--- config.mk ---
export PLATFORM = ihp-sg13g2
export DESIGN_NAME = regfile_writer
export DESIGN_NICKNAME = d
export VERILOG_FILES = /design/src/rtl/cpu_pkg.sv /design/src/rtl/wb_fifo.sv /design/src/rtl/regfile_writer.sv
export SDC_FILE = /design/constraint.sdc
export NUM_CORES = 1
export LEC_CHECK = 0
export ABC_AREA = 1
export BUFFER_PORTS_ARGS = -buffer_cell sg13g2_buf_1
export CAP_MARGIN = 20
export CELL_PAD_IN_SITES_DETAIL_PLACEMENT = 1
export CELL_PAD_IN_SITES_GLOBAL_PLACEMENT = 1
export CORE_ASPECT_RATIO = 0.5
export CORE_MARGIN = 20
export CORE_UTILIZATION = 45
export DETAILED_ROUTE_END_ITERATION = 6
export PLACE_DENSITY = 0.93
export SLEW_MARGIN = 20
export SYNTH_ARGS = -nofsm -noshare
export SYNTH_HDL_FRONTEND = slang
export SYNTH_SLANG_ARGS = --single-unit
--- constraint.sdc ---
create_clock -name clk -period 4.16 [get_ports clk]
set_input_delay 0.832 -clock clk [delete_from_list [all_inputs] [get_ports clk]]
set_output_delay 0.832 -clock clk [all_outputs]
set_load 0.02 [all_outputs]
--- src/rtl/cpu_pkg.sv ---
// Shared CPU types for the register-file write path: destination selector
// encoding, special register indices and the queued write-back entry layout.
package cpu_pkg;

   typedef logic [4:0] reg_idx_t;

   typedef enum logic [1:0] {
      RD   = 2'b00,
      RT   = 2'b01,
      LINK = 2'b10,
      XP   = 2'b11
   } regdst_t;

   localparam reg_idx_t LINK_REG = 5'd31;
   localparam reg_idx_t XP_REG   = 5'd1;

   typedef struct packed {
      reg_idx_t    idx;
      logic [31:0] data;
   } wb_entry_t;

   // Index 0 coming out of here means the write is discarded by the caller.
   function automatic reg_idx_t resolve_dst(input regdst_t dst, input reg_idx_t idx,
                                            input reg_idx_t link_idx, input reg_idx_t xp_idx);
      case (dst)
         LINK:    return link_idx;
         XP:      return xp_idx;
         default: return idx;
      endcase
   endfunction

endpackage

--- src/rtl/wb_fifo.sv ---
// Small synchronous FIFO holding long-latency write-back entries until the
// write port is free. DEPTH must be a power of two so the pointers wrap for free.
module wb_fifo #(
   parameter int DEPTH = 2,
   parameter int WIDTH = 37
) (
   input  logic             clk,
   input  logic             reset,
   input  logic             push,
   input  logic             pop,
   input  logic [WIDTH-1:0] din,
   output logic [WIDTH-1:0] dout,
   output logic             full,
   output logic             empty
);

   localparam int PW = (DEPTH > 1) ? $clog2(DEPTH) : 1;

   logic [PW-1:0]    wr_ptr_q, wr_ptr_d;
   logic [PW-1:0]    rd_ptr_q, rd_ptr_d;
   logic [PW:0]      count_q, count_d;
   logic [WIDTH-1:0] mem_q [DEPTH];
   logic [WIDTH-1:0] mem_d [DEPTH];
   logic             do_push;
   logic             do_pop;

   assign full    = (count_q == (PW+1)'(DEPTH));
   assign empty   = (count_q == '0);
   assign do_push = push && !full;
   assign do_pop  = pop && !empty;
   assign dout    = mem_q[rd_ptr_q];

   always_comb begin
      mem_d    = mem_q;
      wr_ptr_d = wr_ptr_q;
      rd_ptr_d = rd_ptr_q;
      count_d  = count_q;
      if (do_push) begin
         mem_d[wr_ptr_q] = din;
         wr_ptr_d        = wr_ptr_q + PW'(1);
      end
      if (do_pop) begin
         rd_ptr_d = rd_ptr_q + PW'(1);
      end
      case ({do_push, do_pop})
         2'b10:   count_d = count_q + (PW+1)'(1);
         2'b01:   count_d = count_q - (PW+1)'(1);
         default: count_d = count_q;
      endcase
   end

   always_ff @(posedge clk or posedge reset) begin
      if (reset) begin
         wr_ptr_q <= '0;
         rd_ptr_q <= '0;
         count_q  <= '0;
         for (int i = 0; i < DEPTH; i++) begin
            mem_q[i] <= '0;
         end
      end else begin
         wr_ptr_q <= wr_ptr_d;
         rd_ptr_q <= rd_ptr_d;
         count_q  <= count_d;
         mem_q    <= mem_d;
      end
   end

endmodule

--- src/rtl/regfile_writer.sv ---
// Sole write-port initiator for the register file: ALU results win, queued
// long-latency results fill idle cycles, and a pending scoreboard feeds decode.
// Optional REGFILE_WRITER_FWD_EN adds a bypass of the not-yet-committed write.
module regfile_writer #(
   parameter int         DEPTH    = 2,
   parameter logic [4:0] LINK_REG = cpu_pkg::LINK_REG,
   parameter logic [4:0] XP_REG   = cpu_pkg::XP_REG
) (
   input  logic        clk,
   input  logic        reset,
   input  logic        alu_valid,
   input  logic [1:0]  alu_regdst,
   input  logic [4:0]  alu_reg,
   input  logic [31:0] alu_data,
   input  logic        ll_issue,
   input  logic [4:0]  ll_issue_reg,
   input  logic        ll_valid,
   output logic        ll_ready,
   input  logic [4:0]  ll_reg,
   input  logic [31:0] ll_data,
   input  logic [4:0]  chk_ra,
   input  logic [4:0]  chk_rb,
   output logic        hazard,
   output logic        waw_err,
   output logic        RegWrite,
   output logic [1:0]  RegDst,
   output logic [4:0]  wreg,
   output logic [31:0] wdata
`ifdef REGFILE_WRITER_FWD_EN
   ,
   output logic        fwd_a_hit,
   output logic        fwd_b_hit,
   output logic [31:0] fwd_data
`endif
);

   import cpu_pkg::*;

   wb_entry_t   head;
   logic        fifo_full;
   logic        fifo_empty;
   logic        fifo_push;
   logic        fifo_pop;
   reg_idx_t    alu_dst;

   logic        regwrite_q, regwrite_d;
   reg_idx_t    wreg_q, wreg_d;
   logic [31:0] wdata_q, wdata_d;
   logic [31:0] pending_q, pending_d;
   logic        waw_q, waw_d;

   assign alu_dst   = resolve_dst(regdst_t'(alu_regdst), alu_reg, LINK_REG, XP_REG);
   assign fifo_push = ll_valid && !fifo_full;
   assign fifo_pop  = !alu_valid && !fifo_empty;

   wb_fifo #(
      .DEPTH(DEPTH),
      .WIDTH($bits(wb_entry_t))
   ) u_wb_fifo (
      .clk   (clk),
      .reset (reset),
      .push  (fifo_push),
      .pop   (fifo_pop),
      .din   ({ll_reg, ll_data}),
      .dout  (head),
      .full  (fifo_full),
      .empty (fifo_empty)
   );

   // A destination of r0 still consumes its slot but never raises RegWrite.
   always_comb begin
      regwrite_d = 1'b0;
      wreg_d     = wreg_q;
      wdata_d    = wdata_q;
      if (alu_valid) begin
         if (alu_dst != '0) begin
            regwrite_d = 1'b1;
            wreg_d     = alu_dst;
            wdata_d    = alu_data;
         end
      end else if (fifo_pop) begin
         if (head.idx != '0) begin
            regwrite_d = 1'b1;
            wreg_d     = head.idx;
            wdata_d    = head.data;
         end
      end
   end

   // Clear before set so a new claim issued in the same cycle survives.
   always_comb begin
      pending_d = pending_q;
      if (fifo_pop) begin
         pending_d[head.idx] = 1'b0;
      end
      if (ll_issue && (ll_issue_reg != '0)) begin
         pending_d[ll_issue_reg] = 1'b1;
      end
      pending_d[0] = 1'b0;
      waw_d = waw_q || (alu_valid && (alu_dst != '0) && pending_q[alu_dst]);
   end

   always_ff @(posedge clk or posedge reset) begin
      if (reset) begin
         regwrite_q <= 1'b0;
         wreg_q     <= '0;
         wdata_q    <= '0;
         pending_q  <= '0;
         waw_q      <= 1'b0;
      end else begin
         regwrite_q <= regwrite_d;
         wreg_q     <= wreg_d;
         wdata_q    <= wdata_d;
         pending_q  <= pending_d;
         waw_q      <= waw_d;
      end
   end

   assign ll_ready = !fifo_full;
   assign hazard   = pending_q[chk_ra] || pending_q[chk_rb];
   assign waw_err  = waw_q;
   assign RegWrite = regwrite_q;
   assign RegDst   = RD;
   assign wreg     = wreg_q;
   assign wdata    = wdata_q;

`ifdef REGFILE_WRITER_FWD_EN
   assign fwd_a_hit = regwrite_q && (wreg_q == chk_ra) && (chk_ra != '0);
   assign fwd_b_hit = regwrite_q && (wreg_q == chk_rb) && (chk_rb != '0);
   assign fwd_data  = wdata_q;
`endif

endmodule

==> flow_summary.ini, run 1 <==
[cells_and_area]
most-common-layout-cells = o21ai_1, buf_1, nand2_1
post-route-util = 0.554
layout.nets = 1285
fin_cells = 1199
stdcell_area_sq_um = 16800
area_growth_pct = 18.3
n_antenna_cell = 0
drive_gt1_frac = 0.0701
final_common_cell = o21ai_1

[synthesis]
syn_area_sq_um = 14200
syn-instance-count = 961
syn_avg_cell_area_sq_um = 14.8
ys_warn_count = 1
ys_types = 27
yosysSeqAreaShare = 0.510
synth_seq_cells = 148

[power]
p_sw_frac = 0.293
p_per_area_nw_per_um2 = 381
p_seq_frac = 0.490
pwr-share-comb = 0.249
total_power_mw = 6.40
pwr-share-clk = 0.261
p_sw_mw = 1.87
leakagePower_nw = 820
intPower_mw = 4.53
irDropWorstVdd_uv = 6010

[job]
cap_viol_max_count = 0

[clocking]
ctsLongestPathBuffers = 3
cts_max_level = 5
cts_tree = built
ctsResizeCount = 0
cts_inserted_buffers = 49
clk_pin_slew_worst_paths_ps = 30
ctsHoldBuffers = 0
cts_setup_buffers = 0
cts.sinks = 148
insertion_delay_ps = 370
root_buffer = buf_8

[critical_path]
crit_required_ps = 3330
criticalPathCategory = input pin to output port
cp_max_fo = 8
arrival_ps = 2050
startpoint_type = input pin
critPathCaptureType = output port

[floorplan]
dieWidth_microns = 291
die-area_sq_um = 48300
row_count = 32
die_h_microns = 166
boundaryPins = 139
nWellTaps = 0
core_area_sq_um = 30400
start_util = 0.468

[global_route]
overflow = 0
grt_pass1_vias = 7761
antenna_found_initial = 0
metal4_usage = 0.00744
grt_usage = 0.0971
use_metal3 = 0.125
groute.layer.metal2.usage = 0.273
top_usage_layer = Metal2
grt_pass1_wl_microns = 55800
grt_max_degree = 17

[sta]
drv_fanout = 1
period_minus_slack_ps = 2880
finalHoldViolCount = 0
worstMarginPinSlew_ps = 477
whs_ps = 284
rsz0062_at_grt = false
setup_ws_ps = 1280
relSlewSlack = 0.810
drv_slew = 0
clock_skew_ps = 10.5
report.final.setup_viol = 0
fmaxAchievable_mhz = 347
setup_tns_ps = 0
period_share = 0.693

[routing]
drc = 0
totalWireLength_microns = 36000
dr.pass1.iters = 5
routed_via_density = 6.40
routedWlPerCell_microns = 30.1
via_count = 7675
drtIter0Drc = 538
ant_nets = 0

[status]
status = complete, but fails checks
violations = fanout limit

[placed_design]
place_area_sq_um = 15200
place_congestion = 0.487
dp.cells = 1138
place_ws_ps = 1330
dp_hpwl_microns = 26300
portBuffers = 136

[hold_path]
hold_class = flip-flop to flip-flop
-- Yosys cell counts --
library cell / n / area [sq um]
nor2_2: 16 / 174
nand3b_1: 2 / 25.4
dfrbpq_1: 148 / 7250
nor3_1: 3 / 27.2
buf_8: 5 / 118
buf_16: 3 / 136
xnor2_1: 3 / 43.5
tielo: 1 / 7.26
nor2b_1: 8 / 72.6
and3_1: 2 / 25.4
nor2_1: 43 / 312
a22oi_1: 1 / 10.8
inv_2: 4 / 29.0
o21ai_1: 240 / 2180
nand2b_2: 6 / 87.1
nand2_1: 162 / 1180
buf_2: 20 / 181
buf_1: 26 / 189
nand2b_1: 46 / 417
nand2_2: 5 / 54.4
inv_4: 2 / 21.8
xor2_1: 1 / 14.5
buf_4: 3 / 43.5
inv_1: 84 / 457
a21oi_1: 73 / 662
a21oi_2: 2 / 29.0
nand3_1: 52 / 472
-- worst max-delay path, cell delays in order --
cell,delay (ps)
buf_1,130
buf_1,190
inv_1,120
buf_1,150
a21oi_1,90
o21ai_1,70
nand3_1,60
nand3_1,90
nand3_1,50
nor2b_1,100
nand2_1,50
buf_1,110
-- flip-flops by register name, summed over array words and instances, names as in the netlist --
name / count
u_wb_fifo.rd_ptr_q: 1
u_wb_fifo.wr_ptr_q: 1
RegWrite: 1
wdata: 32
waw_err: 1
u_wb_fifo.mem_q: 74
wreg: 5
pending_q: 31
u_wb_fifo.count_q: 2
-- power groups by stage --
stage          sequential, mW  clock [mW]  combinational (mW)
6_report                 3.14        1.67                1.59
5_1_grt                  3.19        1.74                1.78
4_1_cts                  3.14        1.68                1.59
3_5_place_dp             3.14           0                1.53
3_3_place_gp             3.12           0                1.45
2_1_floorplan            3.15           0                1.04
-- final timing paths --
path / startpoint / endpoint / slack [ps] / cells past startpoint
min in group asynchronous: reset / u_wb_fifo.mem_q[2] / 940 / 3
max in group asynchronous: reset / u_wb_fifo.mem_q[20] / 2370 / 6
hold reg to reg: u_wb_fifo.mem_q[17] / u_wb_fifo.mem_q[17] / 280 / 2
hold / removal: u_wb_fifo.mem_q[17] / u_wb_fifo.mem_q[17] / 280 / 2
setup / recovery: chk_ra[2] / hazard / 1280 / 12
setup reg to reg: u_wb_fifo.rd_ptr_q / wdata[4] / 2060 / 14
-- cells by family after synthesis --
logic type | share of synthesized area
buffers and inverters | 0.0827
other | 0.000511
flip-flops | 0.510
AO/OA/AOI/OAI | 0.203
XOR/XNOR | 0.00408
AND/OR/NAND/NOR | 0.200
-- routing by layer --
metal   vias to the layer above  share of wire  wire length [microns]
Metal5                        -        0.00044                     16
Metal4                        3          0.049                   1780
Metal3                      235           0.36                  12900
Metal2                     3662           0.59                  21400
Metal1                     3775              -                      -
-- area by class of cell --
class,instances,area (sq um)
Fill cell,2111,13600
Sequential cell,148,7250
Multi-Input combinational cell,665,5780
Timing Repair Buffer,233,1690
Clock buffer,49,1500
Inverter,90,508
Clock inverter,12,65.3
Tie cell,2,14.5
Note: power is estimated with default switching activity, not from simulation.
==> inputs of run 2 (changes only) <==
- CORE_UTILIZATION: 45 -> 40
- PLACE_DENSITY: 0.93 -> 0.88
- clock period: 4.16 -> 2.5 ns (I/O delays scaled with it)
==> flow_summary.ini, run 2 (same netlist as run 1, synthesis figures left out) <==
[cells_and_area]
stdcell_area_sq_um = 16800
top_register = u_wb_fifo.mem_q
final_common_cell = o21ai_1
n_antenna_cell = 0
area_growth_pct = 18.4
most-common-layout-cells = o21ai_1, buf_1, nand2_1
layout.nets = 1281
drive_gt1_frac = 0.0803
largest_register_ffs = 74

[hold_path]
min_to = u_wb_fifo.mem_q[14]
min_from = u_wb_fifo.mem_q[14]
hold_class = flip-flop to flip-flop
whs_path_depth = 2

[routing]
wl_metal4_microns = 1010
drc = 0
routed_via_density = 6.25
dr_wl_metal3_microns = 12300
totalWireLength_microns = 34800
ant_nets = 0
wl_metal2_microns = 21500
via_count = 7467
dr.pass1.iters = 4
routedWlPerCell_microns = 29.1
drtIter0Drc = 439

[status]
violations = fanout limit
status = complete, but fails checks

[critical_path]
r2r_start = u_wb_fifo.rd_ptr_q
cp_max_fo = 8
startpoint_type = input pin
reg2reg_depth = 12
critPathCaptureType = output port
worst_path_max_delay_cell = buf_1
arrival_ps = 1580
crit_required_ps = 2000
criticalPathCategory = input pin to output port
crit_family = buffers and inverters
reg2reg_slack_ps = 670
crit_chain = buf_1 > buf_1 > buf_1 > nand2_1 > o21ai_1 > a21oi_1 > nand2_1 > nand3_1 > nand3_1 > nand2_1 > nand2_1 > buf_1
slowest_delay_ps = 180
crit_buf_inv = 4
r2r_end = wdata[21]

[global_route]
grt_pass1_vias = 7700
grt_max_degree = 17
grt_pass1_wl_microns = 54100
overflow = 0
antenna_found_initial = 0
grt_usage = 0.0849

[clocking]
cts_max_level = 5
cts_tree = built
ctsResizeCount = 0
clk_pin_slew_worst_paths_ps = 30
ctsLongestPathBuffers = 3
cts_setup_buffers = 0
ctsHoldBuffers = 0
root_buffer = buf_8
cts.sinks = 148
insertion_delay_ps = 370
cts_inserted_buffers = 49

[floorplan]
start_util = 0.415
nWellTaps = 0
die_h_microns = 173
row_count = 34
core_area_sq_um = 34200
die-area_sq_um = 53100
dieWidth_microns = 307
boundaryPins = 139

[job]
cap_viol_max_count = 0

[sta]
period_share = 0.830
report.final.setup_viol = 0
fmaxAchievable_mhz = 482
drv_fanout = 1
clock_skew_ps = 5.56
relSlewSlack = 0.804
worstMarginPinSlew_ps = 491
finalHoldViolCount = 0
drv_slew = 0
setup_tns_ps = 0
rsz0062_at_grt = false
period_minus_slack_ps = 2080

[power]
p_per_area_nw_per_um2 = 629
total_power_mw = 10.6
leakagePower_nw = 1060
irDropWorstVdd_uv = 6900

[placed_design]
dp_hpwl_microns = 26600
place_area_sq_um = 15300
portBuffers = 136
place_congestion = 0.468
==> run 2: changes by cell type in the layout (fill, tap and decap cells not counted) <==
cell / before / now
buf_1: 233 / 218
buf_2: 0 / 9
buf_4: 0 / 1
buf_8: 33 / 34
inv_1: 96 / 95
inv_2: 4 / 5
==> run 2: area by class of cell <==
| type | count | area, sq um |
|---|---|---|
| Timing Repair Buffer | 229 | 1700 |
| Fill cell | 2434 | 17400 |
| Clock inverter | 12 | 65.3 |
| Sequential cell | 148 | 7250 |
| Clock buffer | 49 | 1500 |
| Multi-Input combinational cell | 665 | 5780 |
| Inverter | 90 | 510 |
| Tie cell | 2 | 14.5 |
==> run 2: stage by stage <==
| step | setup slack (ps) | hold slack, ps | instances | utilization |
|---|---|---|---|---|
| 5_1_grt | 270 | 295 | 1195 | 0.491 |
| 3_5_place_dp | 425 | 279 | 1134 | 0.446 |
| 2_1_floorplan | 505 | 266 | 962 | - |
| 4_1_cts | 427 | 287 | 1195 | 0.491 |
| 3_3_place_gp | 452 | 275 | 1134 | 0.446 |
| 6_report | 425 | 284 | 1195 | 0.491 |
==> run 2: routing by layer <==
layer,GRT usage,share of wire
Metal2,0.244,0.62
Metal3,0.109,0.35
Metal4,0.00192,0.029
Metal5,0,0.0010
==> run 2: worst register-to-register path, stage by stage, from the launching register on <==
cell and delay (ps):
dfrbpq_1 240, buf_1 180, nor2_1 90, nand2b_2 110
inv_2 60, nor2_2 70, nand2_2 90, o21ai_1 110
nand2b_1 250, buf_8 160, buf_1 160, nor2_1 110
a21oi_1 60
==> run 2: power breakdown <==
group,switching (mW),total [mW],internal (mW)
clock network,0.841,2.75,1.91
registers,0.493,5.22,4.72
logic,1.70,2.62,0.915
==> run 2: how the worst max path moves through the flow <==
stage	startpoint	endpoint	slack (ps)	cells after the start
floorplan	reset	RegWrite	500	1
CTS	chk_rb[2]	hazard	430	12
global placement	chk_rb[2]	hazard	450	12
detailed placement	chk_rb[2]	hazard	420	12
global route	chk_rb[2]	hazard	270	12
finish	chk_rb[2]	hazard	420	12
==> inputs of run 3 (changes only) <==
- CORE_UTILIZATION: 40 -> 45
- PLACE_DENSITY: 0.88 -> 0.93
- clock period: 2.5 -> 2.2 ns (I/O delays scaled with it)
==> flow_summary.ini, run 3 (same netlist as run 1, synthesis figures left out) <==
[status]
status = complete, but fails checks
violations = fanout limit

[clocking]
cts_inserted_buffers = 49
root_buffer = buf_8
cts_tree = built
ctsResizeCount = 0
ctsHoldBuffers = 0
ctsLongestPathBuffers = 3
cts.sinks = 148
insertion_delay_ps = 370
cts_setup_buffers = 0
cts_max_level = 5
clk_pin_slew_worst_paths_ps = 30

[sta]
fmaxAchievable_mhz = 521
relSlewSlack = 0.829
rsz0062_at_grt = false
period_share = 0.872
setup_ws_ps = 282
report.final.setup_viol = 0
drv_fanout = 1
period_minus_slack_ps = 1920
clock_skew_ps = 7.76
drv_slew = 0
setup_tns_ps = 0
worstMarginPinSlew_ps = 429
finalHoldViolCount = 0

[global_route]
grt_max_degree = 17
overflow = 0
grt_usage = 0.101
grt_pass1_wl_microns = 57600
antenna_found_initial = 0
grt_pass1_vias = 7806

[floorplan]
die_h_microns = 166
boundaryPins = 139
start_util = 0.468
die-area_sq_um = 48300
row_count = 32
nWellTaps = 0
core_area_sq_um = 30400
dieWidth_microns = 291

[hold_path]
hold_class = input pin to flip-flop

[power]
leakagePower_nw = 811
irDropWorstVdd_uv = 10600
p_per_area_nw_per_um2 = 722

[placed_design]
dp_hpwl_microns = 27300
place_ws_ps = 274
portBuffers = 136
dp.cells = 1145
place_congestion = 0.492
place_area_sq_um = 15300

[job]
cap_viol_max_count = 0

[critical_path]
cp_max_fo = 7
crit_required_ps = 1760
criticalPathCategory = input pin to output port
arrival_ps = 1480
reg2reg_slack_ps = 330
critPathCaptureType = output port
startpoint_type = input pin

[routing]
dr.pass1.iters = 5
ant_nets = 0
routedWlPerCell_microns = 31.1
totalWireLength_microns = 37500
drc = 0
via_count = 7879
drtIter0Drc = 386
routed_via_density = 6.53

[cells_and_area]
most-common-layout-cells = o21ai_1, buf_1, nand2_1
drive_gt1_frac = 0.0779
top_register = u_wb_fifo.mem_q
layout.nets = 1292
fin_cells = 1206
largest_register_ffs = 74
stdcell_area_sq_um = 16900
n_antenna_cell = 0
final_common_cell = o21ai_1
area_growth_pct = 18.8
post-route-util = 0.556
-- run 3: routing by layer --
layer	track usage	wire length [microns]
Metal5	0	16
Metal4	0.00407	1910
Metal3	0.127	13400
Metal2	0.292	22200
-- run 3: area by class of cell --
class | instances | area (sq um)
timing repair buffer | 240 | 1760
inverter | 90 | 510
clock inverter | 12 | 65.3
multi-input combinational | 665 | 5780
tie | 2 | 14.5
fill | 2117 | 13500
sequential | 148 | 7250
clock buffer | 49 | 1500
-- run 3: power by group --
group,internal (mW),switching [mW]
clock,2.17,0.973
combinational,1.04,2.05
sequential,5.37,0.583
total,8.58,3.61
-- run 3: path summary, 6_finish.rpt --
check / from / end / depth (start not counted)
worst max register to register: u_wb_fifo.rd_ptr_q / wdata[13] / 11
max in group asynchronous: reset / u_wb_fifo.mem_q[69] / 5
worst min-delay path: ll_data[17] / u_wb_fifo.mem_q[54] / 3
min in group asynchronous: reset / wreg[3] / 3
worst min register to register: u_wb_fifo.mem_q[23] / u_wb_fifo.mem_q[23] / 2
worst max-delay path: chk_rb[2] / hazard / 12
-- run 3: per-stage QoR --
stage	hold slack [ps]	power (mW)
global placement	275	8.66
detailed placement	279	8.90
finish	260	12.2
CTS	237	12.2
global route	231	12.7
floorplan	266	7.89
-- run 3: worst max-delay path, cell delays in order --
cell and delay (ps):
buf_1 120, buf_2 150, buf_1 140, nand2_1 80, o21ai_1 50, a21oi_1 80, nand2_1 50, nand3_1 90
nand3_1 60, nand2_1 60, nand2_1 40, buf_1 120
